## config.mk

```make
export PLATFORM = ihp-sg13g2
export DESIGN_NAME = slave_mem_arbiter
export DESIGN_NICKNAME = d
export VERILOG_FILES = /design/src/rtl/slave_mem_arb_pkg.sv /design/src/rtl/slave_mem_arb_picker.sv /design/src/rtl/slave_mem_arbiter.sv
export SDC_FILE = /design/constraint.sdc
export NUM_CORES = 1
export LEC_CHECK = 0
export ABC_AREA = 1
export BUFFER_PORTS_ARGS = -buffer_cell sg13g2_buf_2
export CAP_MARGIN = 20
export CORE_MARGIN = 18
export CORE_UTILIZATION = 50
export DETAILED_ROUTE_END_ITERATION = 6
export GPL_ROUTABILITY_DRIVEN = 0
export PLACE_DENSITY_LB_ADDON = 0.2
export SYNTH_ARGS = -nofsm -noshare
export SYNTH_HDL_FRONTEND = slang
export SYNTH_SLANG_ARGS = --single-unit
```

## constraint.sdc

```tcl
create_clock -name clk -period 2.5 [get_ports clk]
set_input_delay 0.125 -clock clk [delete_from_list [all_inputs] [get_ports clk]]
set_output_delay 0.125 -clock clk [all_outputs]
set_load 0.01 [all_outputs]
```

## src/rtl/slave_mem_arb_pkg.sv

```systemverilog
// Shared types for the two-requester slave memory arbiter.
// SLAVE_MEM_ARB_FIXED_PRIO_EN selects fixed priority in the picker; default is round-robin.
package slave_mem_arb_pkg;

  localparam int NUM_REQ = 2;

  typedef enum logic [1:0] {
    IDLE   = 2'd0,
    ACCESS = 2'd1,
    DONE   = 2'd2
  } state_e;

  typedef logic [$clog2(NUM_REQ)-1:0] req_id_t;

endpackage

```

## src/rtl/slave_mem_arb_picker.sv

```systemverilog
// Winner select for the arbiter: round-robin pointer by default,
// fixed priority (requester 0 first) when SLAVE_MEM_ARB_FIXED_PRIO_EN is defined.
module slave_mem_arb_picker
  import slave_mem_arb_pkg::*;
(
  input  logic               clk_i,
  input  logic               rst_ni,
  input  logic [NUM_REQ-1:0] req_i,
  input  logic               grant_i,
  output req_id_t            winner_o
);

`ifdef SLAVE_MEM_ARB_FIXED_PRIO_EN
  logic unused_w;
  assign unused_w = clk_i ^ rst_ni ^ grant_i;

  always_comb begin
    winner_o = req_i[0] ? req_id_t'(0) : req_id_t'(1);
  end
`else
  req_id_t ptr_q;
  req_id_t ptr_d;

  // On a tie the pointer decides; after any grant it favours the other requester.
  always_comb begin
    if (&req_i) begin
      winner_o = ptr_q;
    end else begin
      winner_o = req_i[1] ? req_id_t'(1) : req_id_t'(0);
    end
    ptr_d = grant_i ? ~winner_o : ptr_q;
  end

  always_ff @(posedge clk_i or negedge rst_ni) begin
    if (!rst_ni) begin
      ptr_q <= '0;
    end else begin
      ptr_q <= ptr_d;
    end
  end
`endif

endmodule

```

## src/rtl/slave_mem_arbiter.sv

```systemverilog
// Two-requester arbiter/sequencer for a single-port slave memory (sync write, comb read).
// Define SLAVE_MEM_ARB_FIXED_PRIO_EN for fixed priority instead of round-robin.
module slave_mem_arbiter
  import slave_mem_arb_pkg::*;
#(
  parameter int ADDR_WIDTH = 12,
  parameter int DATA_WIDTH = 8
) (
  input  logic                  clk,
  input  logic                  rstn,
  input  logic                  req0,
  input  logic                  req1,
  input  logic                  we0,
  input  logic                  we1,
  input  logic [ADDR_WIDTH-1:0] addr0,
  input  logic [ADDR_WIDTH-1:0] addr1,
  input  logic [DATA_WIDTH-1:0] wdata0,
  input  logic [DATA_WIDTH-1:0] wdata1,
  output logic                  ack0,
  output logic                  ack1,
  output logic [DATA_WIDTH-1:0] rdata0,
  output logic [DATA_WIDTH-1:0] rdata1,
  output logic                  mem_wen,
  output logic                  mem_ren,
  output logic [ADDR_WIDTH-1:0] mem_addr,
  output logic [DATA_WIDTH-1:0] mem_wdata,
  input  logic [DATA_WIDTH-1:0] mem_rdata
);

  state_e                state_q, state_d;
  req_id_t               id_q;
  req_id_t               winner;
  logic                  grant;
  logic                  we_q;
  logic [ADDR_WIDTH-1:0] addr_q;
  logic [DATA_WIDTH-1:0] wdata_q;
  logic [DATA_WIDTH-1:0] rdata0_q, rdata1_q;

  slave_mem_arb_picker u_picker (
    .clk_i    (clk),
    .rst_ni   (rstn),
    .req_i    ({req1, req0}),
    .grant_i  (grant),
    .winner_o (winner)
  );

  always_comb begin
    state_d = state_q;
    grant   = 1'b0;
    case (state_q)
      IDLE: begin
        if (req0 || req1) begin
          grant   = 1'b1;
          state_d = ACCESS;
        end
      end
      ACCESS:  state_d = DONE;
      DONE:    state_d = IDLE;
      default: state_d = IDLE;
    endcase
  end

  // Memory strobes and address are only non-zero during the single ACCESS cycle.
  always_comb begin
    mem_wen   = 1'b0;
    mem_ren   = 1'b0;
    mem_addr  = '0;
    mem_wdata = '0;
    ack0      = 1'b0;
    ack1      = 1'b0;
    if (state_q == ACCESS) begin
      mem_wen   = we_q;
      mem_ren   = !we_q;
      mem_addr  = addr_q;
      mem_wdata = wdata_q;
    end
    if (state_q == DONE) begin
      ack0 = (id_q == req_id_t'(0));
      ack1 = (id_q == req_id_t'(1));
    end
  end

  always_ff @(posedge clk or negedge rstn) begin
    if (!rstn) begin
      state_q <= IDLE;
      id_q    <= '0;
      we_q    <= 1'b0;
    end else begin
      state_q <= state_d;
      if (grant) begin
        id_q <= winner;
        we_q <= (winner == req_id_t'(1)) ? we1 : we0;
      end
    end
  end

  always_ff @(posedge clk) begin
    if (grant) begin
      addr_q  <= (winner == req_id_t'(1)) ? addr1 : addr0;
      wdata_q <= (winner == req_id_t'(1)) ? wdata1 : wdata0;
    end
  end

  // Read data is captured at the edge that closes ACCESS and held until the next read.
  always_ff @(posedge clk or negedge rstn) begin
    if (!rstn) begin
      rdata0_q <= '0;
      rdata1_q <= '0;
    end else if (state_q == ACCESS && !we_q) begin
      if (id_q == req_id_t'(0)) rdata0_q <= mem_rdata;
      else                      rdata1_q <= mem_rdata;
    end
  end

  assign rdata0 = rdata0_q;
  assign rdata1 = rdata1_q;

endmodule
```

# ---- Yosys cells after proc, flatten, opt, wreduce, memory -nomap -nowiden
# Index checks and enable logic that the tools add are counted.
dict set report classes {
  n_eq_ne 3
  n_reduce_logical 7
  bitwise_logic 2
  muxes 15
}
# cell count
set op_table {}
lappend op_table {{12-bit 2-to-1 mux} 2}
lappend op_table {{8-bit 2-to-1 mux} 2}
lappend op_table {{1-bit 2-to-1 mux} 9}
lappend op_table {{2-bit AND reduction} 3}
lappend op_table {{2-bit one-hot mux with 2 select lines} 1}
lappend op_table {{2-bit by 1-bit equality test with 1-bit output, second input constant} 1}
lappend op_table {{2-bit equality test, second input constant} 1}
lappend op_table {{2-bit logical NOT} 1}
lappend op_table {{2-bit 2-to-1 mux} 1}
lappend op_table {{2-bit inequality test, second input constant} 1}
lappend op_table {{1-bit inverter} 2}
lappend op_table {{1-bit logical AND} 1}
lappend op_table {{1-bit logical NOT} 1}
lappend op_table {{1-bit logical OR} 1}
dict set report word_totals {
  register_bits 41
  output_inout_bits 40
  in_bits 54
  wordCells 35
}

# ---- Longest topological paths before layout
# Gate-level depths: netlist of run 1.
dict set report logic_depth {
  word_depth 3
  depth_mapped 7
  ltp_nobuf 6
}

# ---- Modules after synthesis
# From an unflattened synthesis of run 1, not the netlist that was laid out.
dict set report unflattened {
  hier_cells 280
  area_unflattened_um2 3911.8
}
# mod instances cells_per_inst area_per_inst_um2 seq_area_each_um2
set modules_own_cells {}
lappend modules_own_cells {slave_mem_arbiter 1 272 3797.5 1959.6}
lappend modules_own_cells {slave_mem_arb_picker 1 8 114.3 49.0}

# ---- Worst setup path after synthesis of run 1
# Ideal clock, no wire load.
dict set report synth_path {
  path_kind {register to register}
  startpoint {register state_q[0]}
  endpoint {register rdata0_q[0] (netlist: rdata0[0])}
  stages_incl_launch_ff 6
  path_buffers 1
  t_required_ns 2.373
  arrival_ns 0.685
  setup_time_ns 0.127
  path_slack_ns 1.688
  period_less_slack_ns 0.812
  cell_sequence {dfrbpq_1 > nand2_2 > nor2_2 > nand2_2 > buf_4 > o21ai_1}
}
dict set report synth_between {
  elab_chain_cells 3
}
# item line_no
set synth_lines {}
lappend synth_lines {{from (decl)} slave_mem_arbiter.sv:30} ;# state_e state_q, state_d;
lappend synth_lines {{from (signal assigned)} slave_mem_arbiter.sv:89} ;# state_q <= state_d;
lappend synth_lines {{2-bit by 1-bit equality test with 1-bit output} slave_mem_arbiter.sv:109} ;# end else if (state_q == ACCESS && !we_q) begin
lappend synth_lines {{1-bit logical AND} slave_mem_arbiter.sv:109}
lappend synth_lines {{2-bit AND reduction (no source line)} --}
lappend synth_lines {{to (signal assigned)} slave_mem_arbiter.sv:110} ;# if (id_q == req_id_t'(0)) rdata0_q <= mem_rdata;
lappend synth_lines {{to (decl)} slave_mem_arbiter.sv:37} ;# logic [DATA_WIDTH-1:0] rdata0_q, rdata1_q;
# No other way between the ends.
# A chain may end at the register's enable or synchronous reset.

# ---- Worst setup path after layout of run 1
dict set report layout_path {
  startpoint {register state_q[0]}
  endpoint {output mem_wdata[0]}
}
dict set report layout_between {
  elab_chain_cells 2
}
# item line_no
set layout_lines {}
lappend layout_lines {{2-bit by 1-bit equality test with 1-bit output} slave_mem_arbiter.sv:71} ;# if (state_q == ACCESS) begin
lappend layout_lines {{8-bit 2-to-1 mux} slave_mem_arbiter.sv:71}
lappend layout_lines {{to (decl)} slave_mem_arbiter.sv:26} ;# output logic [DATA_WIDTH-1:0] mem_wdata,
# No other way between the ends.

==> run summary, run 1 <==
share of layout cells above drive strength 1 = 0.300
peak supply drop = 3030 uV
Worst-Skew Late Latency = 0.23 ns
Reg-to-Reg Start = state_q[0]
vias = 1,904
Buffers on Ports = 93
post-synthesis sequential area ratio = 0.557
Tot GR Track Use = 0.0807
vias per cell = 5.25
CTS root buf = buf_4
post-CTS sizing = 0
Final TNS setup = 0 ns
Syn. warnings = 1
commonest non-fill, non-tap cell in the layout = buf_2
H-tree depth = 3
area grow syn2layout = 32.8%
crit-path most repeated cell = buf_1
Leakage = 0.164 uW
Critical Path End Type = primary output
largest net degree at the start of global routing = 9
Yosys reg bits = 41
unrepaired setup endpoints after global routing = false
CTS Hold Buffers Added = 0
DRT Pass-1 Iters = 4
Pins Over Slew Limit = 0
min-delay worst type = in2reg
Worst Setup SP = state_q[0]
CTS tree = done
routed wl Metal4 = 230 um
final wirelength = 8500 um
slowest CP cell = dfrbpq_1
final hold vios = 0
DP HPWL = 6890 um
HP Start = wdata0[0]
skew final = 0.00281 ns
Die ar. = 14,600 um^2
DRC violations left = 0
max incr delay on CP = 0.23 ns
num tapcells = 0
Peak Freq = 858 MHz
final core utilization = 0.682
max cap viols = 0
Starting Density = 0.513
CORE AREA = 7030 um^2
crit start category = flop
CTS sink cnt = 41
final setup fails = 0
Final ANT Viol Nets = 0
crit path DAT = 1.04 ns
routed wl Metal3 = 3350 um
WS Path Type = reg2out
first-pass GRT wire length = 12,500 um
Worst Path Required = 2.38 ns
Avg WL per Cell = 23.4 um
final period utilization = 0.466
worst slew pin tran = 0.346 ns
clock buffer depth = 2
Num CTS Buffers = 9
Critical Path, Cell by Cell = nand2_2 -> buf_1 -> buf_1 -> nor2b_1 -> buf_2
Mapped Cells = 226
Die Width = 121 um
max-fanout violation count = 0
mapped cell area = 3610 um^2
DRT iter0 DRCs = 99
PD cells = 540 nW/um^2
# fillers = 384
vias in the first global route = 1,860
R2R Setup Slk = 1.39 ns
GRT overflow = 0
antenna cells = 0
post-synthesis average cell area = 16.0 um^2
Post-CTS Setup Inserts = 0
Total Nets Final = 412
initial antenna violation count = 0
Cell Rows = 22
status = finished clean
Synth cell types = 16
Metal2 WL = 4920 um
Clock transition at path regs = 0.05 ns
most frequent cells in the layout = buf_2 (93), nand2_1 (42), nand3_1 (42)
worst-path maximum fanout = 7
Max transition margin = 0.862
Die H = 121 um
I/O pin cnt = 94
Min Clock Period, post-route = 1.17 ns
==> cells in the mapped netlist <==
master    number  share of area
nand2_1       42          0.085
nand3_1       42           0.11
dfrbpq_1      41           0.56
nand4_1       21          0.063
nor2b_1       21          0.053
o21ai_1       18          0.045
inv_1         12          0.018
buf_1          8          0.016
buf_2          6          0.015
buf_4          3          0.012
nand2_2        3         0.0091
inv_2          2         0.0040
nor2_1         2         0.0040
nor2_2         2         0.0060
nor3_1         2         0.0050
tiehi          1         0.0020
==> routing by layer <==
metal	share of wire	GRT usage
Metal5	0	0
Metal4	0.027	0
Metal2	0.58	0.227
Metal3	0.39	0.110
==> final cells by class <==
class | instances | area [um^2] | area share
clock buffers | 9 | 131 | 0.0273
tie cells | 20 | 145 | 0.0303
flip-flops and latches | 41 | 2010 | 0.419
multi-input cells | 153 | 1360 | 0.283
clock inverters | 7 | 38.1 | 0.00795
inverters | 14 | 79.8 | 0.0167
repair buffers | 119 | 1030 | 0.216
==> worst max-delay path, delay by kind of cell, from the launching register on <==
family                 cells  cell delay, ns
and+or+nand+nor            2            0.18
DFF                        1            0.23
buffers and inverters      3            0.39
==> logic make-up after synthesis <==
logic type	after synthesis	synth area share
simple gates	135	0.330
buf+inv	31	0.0654
compound gates	18	0.0453
flops	41	0.557
other cells	1	0.00201
==> flip-flops by register name (all words and copies together) (netlist names) <==
| register | count |
|---|---|
| we_q | 1 |
| state_q | 2 |
| id_q | 1 |
| u_picker.ptr_q | 1 |
| rdata0 | 8 |
| wdata_q | 8 |
| addr_q | 12 |
| rdata1 | 8 |
==> worst paths after layout <==
kind                                end  cells past startpoint
max                        mem_wdata[0]                      5
min                          wdata_q[0]                      3
max reg2reg                   addr_q[4]                      4
min reg2reg                   rdata1[6]                      2
max in group asynchronous     rdata1[7]                      2
min in group asynchronous     rdata1[6]                      1
==> metrics by stage <==
| stage | setup WS (ns) | instances | hold WS [ns] | instance area (um^2) | power [uW] |
|---|---|---|---|---|---|
| after CTS | 1.31 | 363 | 0.0763 | 4790 | 2600 |
| after global routing | 1.21 | 363 | 0.0641 | 4790 | 2750 |
| final | 1.33 | 363 | 0.0836 | 4790 | 2590 |
| after detailed placement | 1.41 | 347 | 0.280 | 4620 | 2310 |
| after floorplan | 1.69 | 245 | 0.222 | 3740 | 1950 |
| after global placement | 1.45 | 347 | 0.278 | 4620 | 2280 |
==> power by group <==
part | total, uW | switching, uW | internal [uW]
clock | 290 | 150 | 140
combinational | 858 | 475 | 383
sequential | 1440 | 106 | 1330
(Power assumes the default switching activity.)
==> run 2, diff against run 1 <==
Settings changed: CORE_UTILIZATION 50 to 49.
Clock period 2.5 ns to 1.2 ns, I/O delays scaled along.
==> run 2 against run 1 <==
Effect of this change: register-to-register slack worse by 1.3 ns; count of clock-buffer cells in the layout unchanged; final cell count up 0.55%; power up 110%; critical path depth up 1; largest power group unchanged; highest routed layer unchanged.
==> run summary, run 2 (synthesized netlist as in run 1, its figures left out) <==
R2R cell count = 6 (+2)
min-delay worst type = in2reg
Critical Path, Cell by Cell = inv_1 -> nand2_1 -> nand2_1 -> buf_1 -> nand3_1 -> nand3_1
Peak Freq = 894 MHz
max cap viols = 0 (unchanged)
Worst Path Required = 1.30 ns (-1.08 ns)
first-pass GRT wire length = 12,700 um (+1.3%)
final period utilization = 0.932
CTS sink cnt = 41 (unchanged)
Critical Path End Type = flop
Num CTS Buffers = 9 (unchanged)
clock buffer depth = 2 (unchanged)
Tot GR Track Use = 0.0797 (-0.000994)
CTS Hold Buffers Added = 0 (unchanged)
final hold vios = 0 (unchanged)
vias per cell = 5.36 (+2.1%)
share of layout cells above drive strength 1 = 0.310 (+0.00931)
DRT iter0 DRCs = 116 (+17%)
peak supply drop = 9300 uV (+210%)
placed inst area = 4640 um^2 (+0.35%)
worst-path maximum fanout = 8 (+1)
H-tree depth = 3 (unchanged)
Final Instance Area = 4810 um^2 (+0.45%)
Max transition margin = 0.908 (+0.0460)
skew final = 0.00209 ns (-0.000717 ns)
unrepaired setup endpoints after global routing = false
Final WS setup = 0.0814 ns (-1.25 ns)
placed cells = 349 (+0.58%)
Avg WL per Cell = 23.6 um (+0.55%)
DRC violations left = 0 (unchanged)
max-fanout violation count = 0 (unchanged)
Final ANT Viol Nets = 0 (unchanged)
Cell Rows = 22 (unchanged)
Starting Density = 0.508 (-0.00577)
Leakage = 0.169 uW (+3.0%)
Pins Over Slew Limit = 0 (unchanged)
crit path DAT = 1.22 ns (+0.18 ns)
end of the worst hold path = rdata1[6]
vias in the first global route = 1,961 (+5.4%)
Die ar. = 14,800 um^2 (+1.4%)
DP HPWL = 7040 um (+2.1%)
I/O pin cnt = 94 (unchanged)
PD cells = 1130 nW/um^2 (+110%)
final setup fails = 0 (unchanged)
CORE AREA = 7110 um^2 (+1.1%)
WS Path Type = reg2reg
area grow syn2layout = 33.4%
commonest non-fill, non-tap cell in the layout = buf_2
largest net degree at the start of global routing = 9 (unchanged)
worst slew pin tran = 0.231 ns (-0.115 ns)
Die Width = 122 um (+0.71%)
num tapcells = 0 (unchanged)
CTS root buf = buf_4
GRT overflow = 0 (unchanged)
final wirelength = 8600 um (+1.1%)
Clock transition at path regs = 0.04 ns (about the same)
Total Nets Final = 414 (+0.49%)
Worst R2R End = addr_q[9]
DRT Pass-1 Iters = 4 (unchanged)
vias = 1,955 (+2.7%)
WHS Path Cells = 3 (unchanged)
R2R Setup Slk = 0.08 ns (-1.31 ns)
Place WS = 0.126 ns (-1.28 ns)
Reg-to-Reg Start = u_picker.ptr_q
status = finished clean
antenna cells = 0 (unchanged)
Final TNS setup = 0 ns (unchanged)
max FFs per register = 12 (unchanged)
HP Start = mem_rdata[6]
Buffers on Ports = 93 (unchanged)
Die H = 122 um (+0.71%)
slowest CP cell = nand2_1
initial antenna violation count = 0 (unchanged)
most frequent cells in the layout = buf_2 (97), nand2_1 (42), nand3_1 (42)
Post-Layout Cell Count = 365 (+0.55%)
CTS tree = done
Top reg by flops = addr_q
max incr delay on CP = 0.23 ns (about the same)
Worst-Skew Late Latency = 0.22 ns (about the same)
Design Power = 5420 uW (+110%)
crit start category = flop
Min Clock Period, post-route = 1.12 ns
-- run 2: final cells by class --
class	instances	area, um^2
Multi-Input combinational cell	153	1360
Clock inverter	7	38.1
Fill cell	369	2290
Clock buffer	9	131
Inverter	14	79.8
Sequential cell	41	2010
Tie cell	20	145
Timing Repair Buffer	121	1050
-- run 2: what timing repair did --
action                     in CTS  in global routing
hold endpoints to repair        0                  0
gates resized for setup         0                  3
setup endpoints to repair       0                 13
setup buffers                   0                  0
-- run 2: layer usage --
metal / global-route usage / wire length (um) / part of all wire / vias to the layer above
Metal1: - / - / - / 1050
Metal4: 0 / 284 / 0.033 / 0
Metal3: 0.115 / 3460 / 0.40 / 47
Metal2: 0.216 / 4850 / 0.56 / 858
Metal5: 0 / 0 / 0 / -
-- run 2: power breakdown --
| part | switching [uW] | total (uW) | internal (uW) |
|---|---|---|---|
| sequential | 216 | 2990 | 2770 |
| combinational | 1010 | 1830 | 821 |
| clock | 313 | 606 | 293 |
| total | 1530 | 5420 | 3890 |
-- run 2: stage by stage --
step                 util  hold slack (ns)
detailed placement  0.653            0.256
global placement    0.653            0.251
global route        0.677        0.0000679
CTS                 0.676           0.0159
finish              0.677           0.0263
floorplan               -            0.157
-- run 2: worst max-delay path: cells and delay by family (launching register included) --
kind | cells | cell delay (ns)
simple gates | 4 | 0.59
buf+inv | 2 | 0.23
flops | 1 | 0.18
-- run 2: how the worst max path moves through the flow --
stage,startpoint,endpoint,slack (ns),cells past startpoint
final,u_picker.ptr_q,addr_q[9],0.08,6
after floorplan,state_q[0],rdata0[0],0.39,5
after global routing,u_picker.ptr_q,addr_q[9],0.01,6
after CTS,state_q[0],mem_wdata[0],0.04,5
after global placement,state_q[0],wdata_q[0],0.22,7
after detailed placement,u_picker.ptr_q,addr_q[9],0.13,6
==> run 3, diff against run 2 <==
Settings changed: CELL_PAD_IN_SITES_DETAIL_PLACEMENT set to 1, CELL_PAD_IN_SITES_GLOBAL_PLACEMENT set to 1, CORE_UTILIZATION 49 to 37.
==> run 3 against run 2 <==
Effect of this change: clock skew rose by 0.00087 ns; global-route usage fell by 0.65 points; sequential cell count did not move; final area rose by 0.98%; die area rose by 22%; utilization fell by 15 points; critical path type unchanged; critical endpoint is now rdata0[5].
==> run summary, run 3 (synthesized netlist as in run 1, its figures left out) <==
R2R cell count = 6 (unchanged)
slowest CP cell = dfrbpq_1
Worst Path Required = 1.29 ns (about the same)
DRC violations left = 0 (unchanged)
Worst-Skew Late Latency = 0.23 ns (about the same)
R2R Setup Slk = 0.15 ns (+0.07 ns)
DRT iter0 DRCs = 114 (-1.7%)
PD cells = 1130 nW/um^2 (+0.36%)
most frequent cells in the layout = buf_2 (98), nand2_1 (42), nand3_1 (42)
Clock transition at path regs = 0.04 ns (about the same)
Starting Density = 0.388 (-0.120)
Worst R2R End = rdata0[5]
CTS tree = done
largest net degree at the start of global routing = 9 (unchanged)
max cap viols = 0 (unchanged)
area grow syn2layout = 34.7%
CORE AREA = 9300 um^2 (+31%)
Total Nets Final = 418 (+0.97%)
vias in the first global route = 2,130 (+8.6%)
WS Path Type = reg2reg
clock buffer depth = 2 (unchanged)
Final TNS setup = 0 ns (unchanged)
Num CTS Buffers = 9 (unchanged)
Top Family by Delay on Critical Path = simple AND/OR/NAND/NOR gates
final setup fails = 0 (unchanged)
Leakage = 0.264 uW (+57%)
WHS Path Cells = 3 (unchanged)
max incr delay on CP = 0.23 ns (about the same)
end of the worst hold path = addr_q[1]
Min Clock Period, post-route = 1.05 ns (-0.0710 ns)
Final Instance Area = 4860 um^2 (+0.98%)
crit start category = flop
Final ANT Viol Nets = 0 (unchanged)
worst slew pin tran = 0.308 ns (+0.0767 ns)
Top reg by flops = addr_q
vias = 1,916 (-2.0%)
Cell Rows = 25 (+14%)
I/O pin cnt = 94 (unchanged)
Max transition margin = 0.877 (-0.0306)
Critical Path, Cell by Cell = nand2_2 -> buf_1 -> nor2_2 -> nand2_2 -> buf_1 -> o21ai_1
Avg WL per Cell = 25.6 um (+8.7%)
final hold vios = 0 (unchanged)
crit path DAT = 1.13 ns (-0.09 ns)
max FFs per register = 12 (unchanged)
max-fanout violation count = 0 (unchanged)
min-delay worst type = in2reg
Peak Freq = 955 MHz (+6.8%)
CTS sink cnt = 41 (unchanged)
unrepaired setup endpoints after global routing = false
share of layout cells above drive strength 1 = 0.312 (+0.00206)
# fillers = 689 (+87%)
Tot GR Track Use = 0.0732 (-0.00655)
final wirelength = 9450 um (+9.9%)
skew final = 0.00296 ns (+0.000869 ns)
H-tree depth = 3 (unchanged)
DP HPWL = 7690 um (+9.2%)
peak supply drop = 9430 uV (+1.4%)
CTS root buf = buf_4
Critical Path End Type = flop
Pins Over Slew Limit = 0 (unchanged)
vias per cell = 5.19 (-3.1%)
HP Start = addr0[1]
GRT overflow = 0 (unchanged)
status = finished clean
Die Width = 135 um (+11%)
CP bufs+invs = 2 (unchanged)
final period utilization = 0.873 (-0.0592)
commonest non-fill, non-tap cell in the layout = buf_2
Buffers on Ports = 93 (unchanged)
Die ar. = 18,200 um^2 (+22%)
Reg-to-Reg Start = state_q[0]
num tapcells = 0 (unchanged)
placed inst area = 4650 um^2 (+0.23%)
initial antenna violation count = 0 (unchanged)
antenna cells = 0 (unchanged)
first-pass GRT wire length = 14,300 um (+13%)
DRT Pass-1 Iters = 4 (unchanged)
Die H = 135 um (+11%)
worst-path maximum fanout = 6 (-2)
-- run 3: timing repair --
action	CTS	global route
setup buffers	0	3
gates resized for setup	1	1
setup endpoints to repair	7	7
hold buffers	0	1
hold endpoints to repair	0	1
pin swaps	0	1
-- run 3: stage by stage --
stage | hold slack [ns] | cells | total power (uW) | setup WS, ns | util
floorplan | 0.157 | 245 | 4060 | 0.388 | -
global placement | 0.250 | 349 | 4830 | 0.177 | 0.500
detailed placement | 0.257 | 349 | 4900 | 0.168 | 0.500
CTS | 0.00841 | 365 | 5530 | 0.0205 | 0.518
global route | 0.000728 | 369 | 5860 | 0.0117 | 0.523
finish | 0.0225 | 369 | 5490 | 0.152 | 0.523
-- run 3: power by group --
| part | total (uW) | internal, uW | switching, uW |
|---|---|---|---|
| Clock | 624 | 293 | 331 |
| Sequential | 3000 | 2770 | 225 |
| Combinational | 1870 | 853 | 1020 |
| Total | 5490 | 3920 | 1570 |
-- run 3: worst register-to-register path, stage delays in order (launching register included) --
cell and delay, ns:
dfrbpq_1 0.23, nand2_2 0.09, buf_1 0.10, nor2_2 0.09
nand2_2 0.12, buf_1 0.15, o21ai_1 0.13
-- run 3: area by class of cell --
cell class,instances,area [um^2],share of cell area
Sequential cell,41,2010,0.413
Timing Repair Buffer,125,1100,0.227
Multi-Input combinational cell,153,1360,0.279
Tie cell,20,145,0.0299
Inverter,14,79.8,0.0164
Clock inverter,7,38.1,0.00784
Clock buffer,9,131,0.0269
-- run 3: worst max-delay path by stage --
| stage | startpoint | endpoint | slack (ns) | cells past startpoint |
|---|---|---|---|---|
| final | state_q[0] | rdata0[5] | 0.15 | 6 |
| after global routing | u_picker.ptr_q | wdata_q[4] | 0.01 | 6 |
| after CTS | state_q[0] | mem_addr[8] | 0.02 | 5 |
| after detailed placement | state_q[0] | addr_q[8] | 0.17 | 4 |
| after global placement | u_picker.ptr_q | wdata_q[2] | 0.18 | 6 |
| after floorplan | state_q[0] | rdata0[0] | 0.39 | 5 |
-- run 3: per-layer routing --
metal   up-vias  wire length (um)  GRT usage
Metal1     1058                 -          -
Metal2      854              5290      0.184
Metal3        4              4130      0.116
Metal4        0                27          0
Metal5        -                 0          0
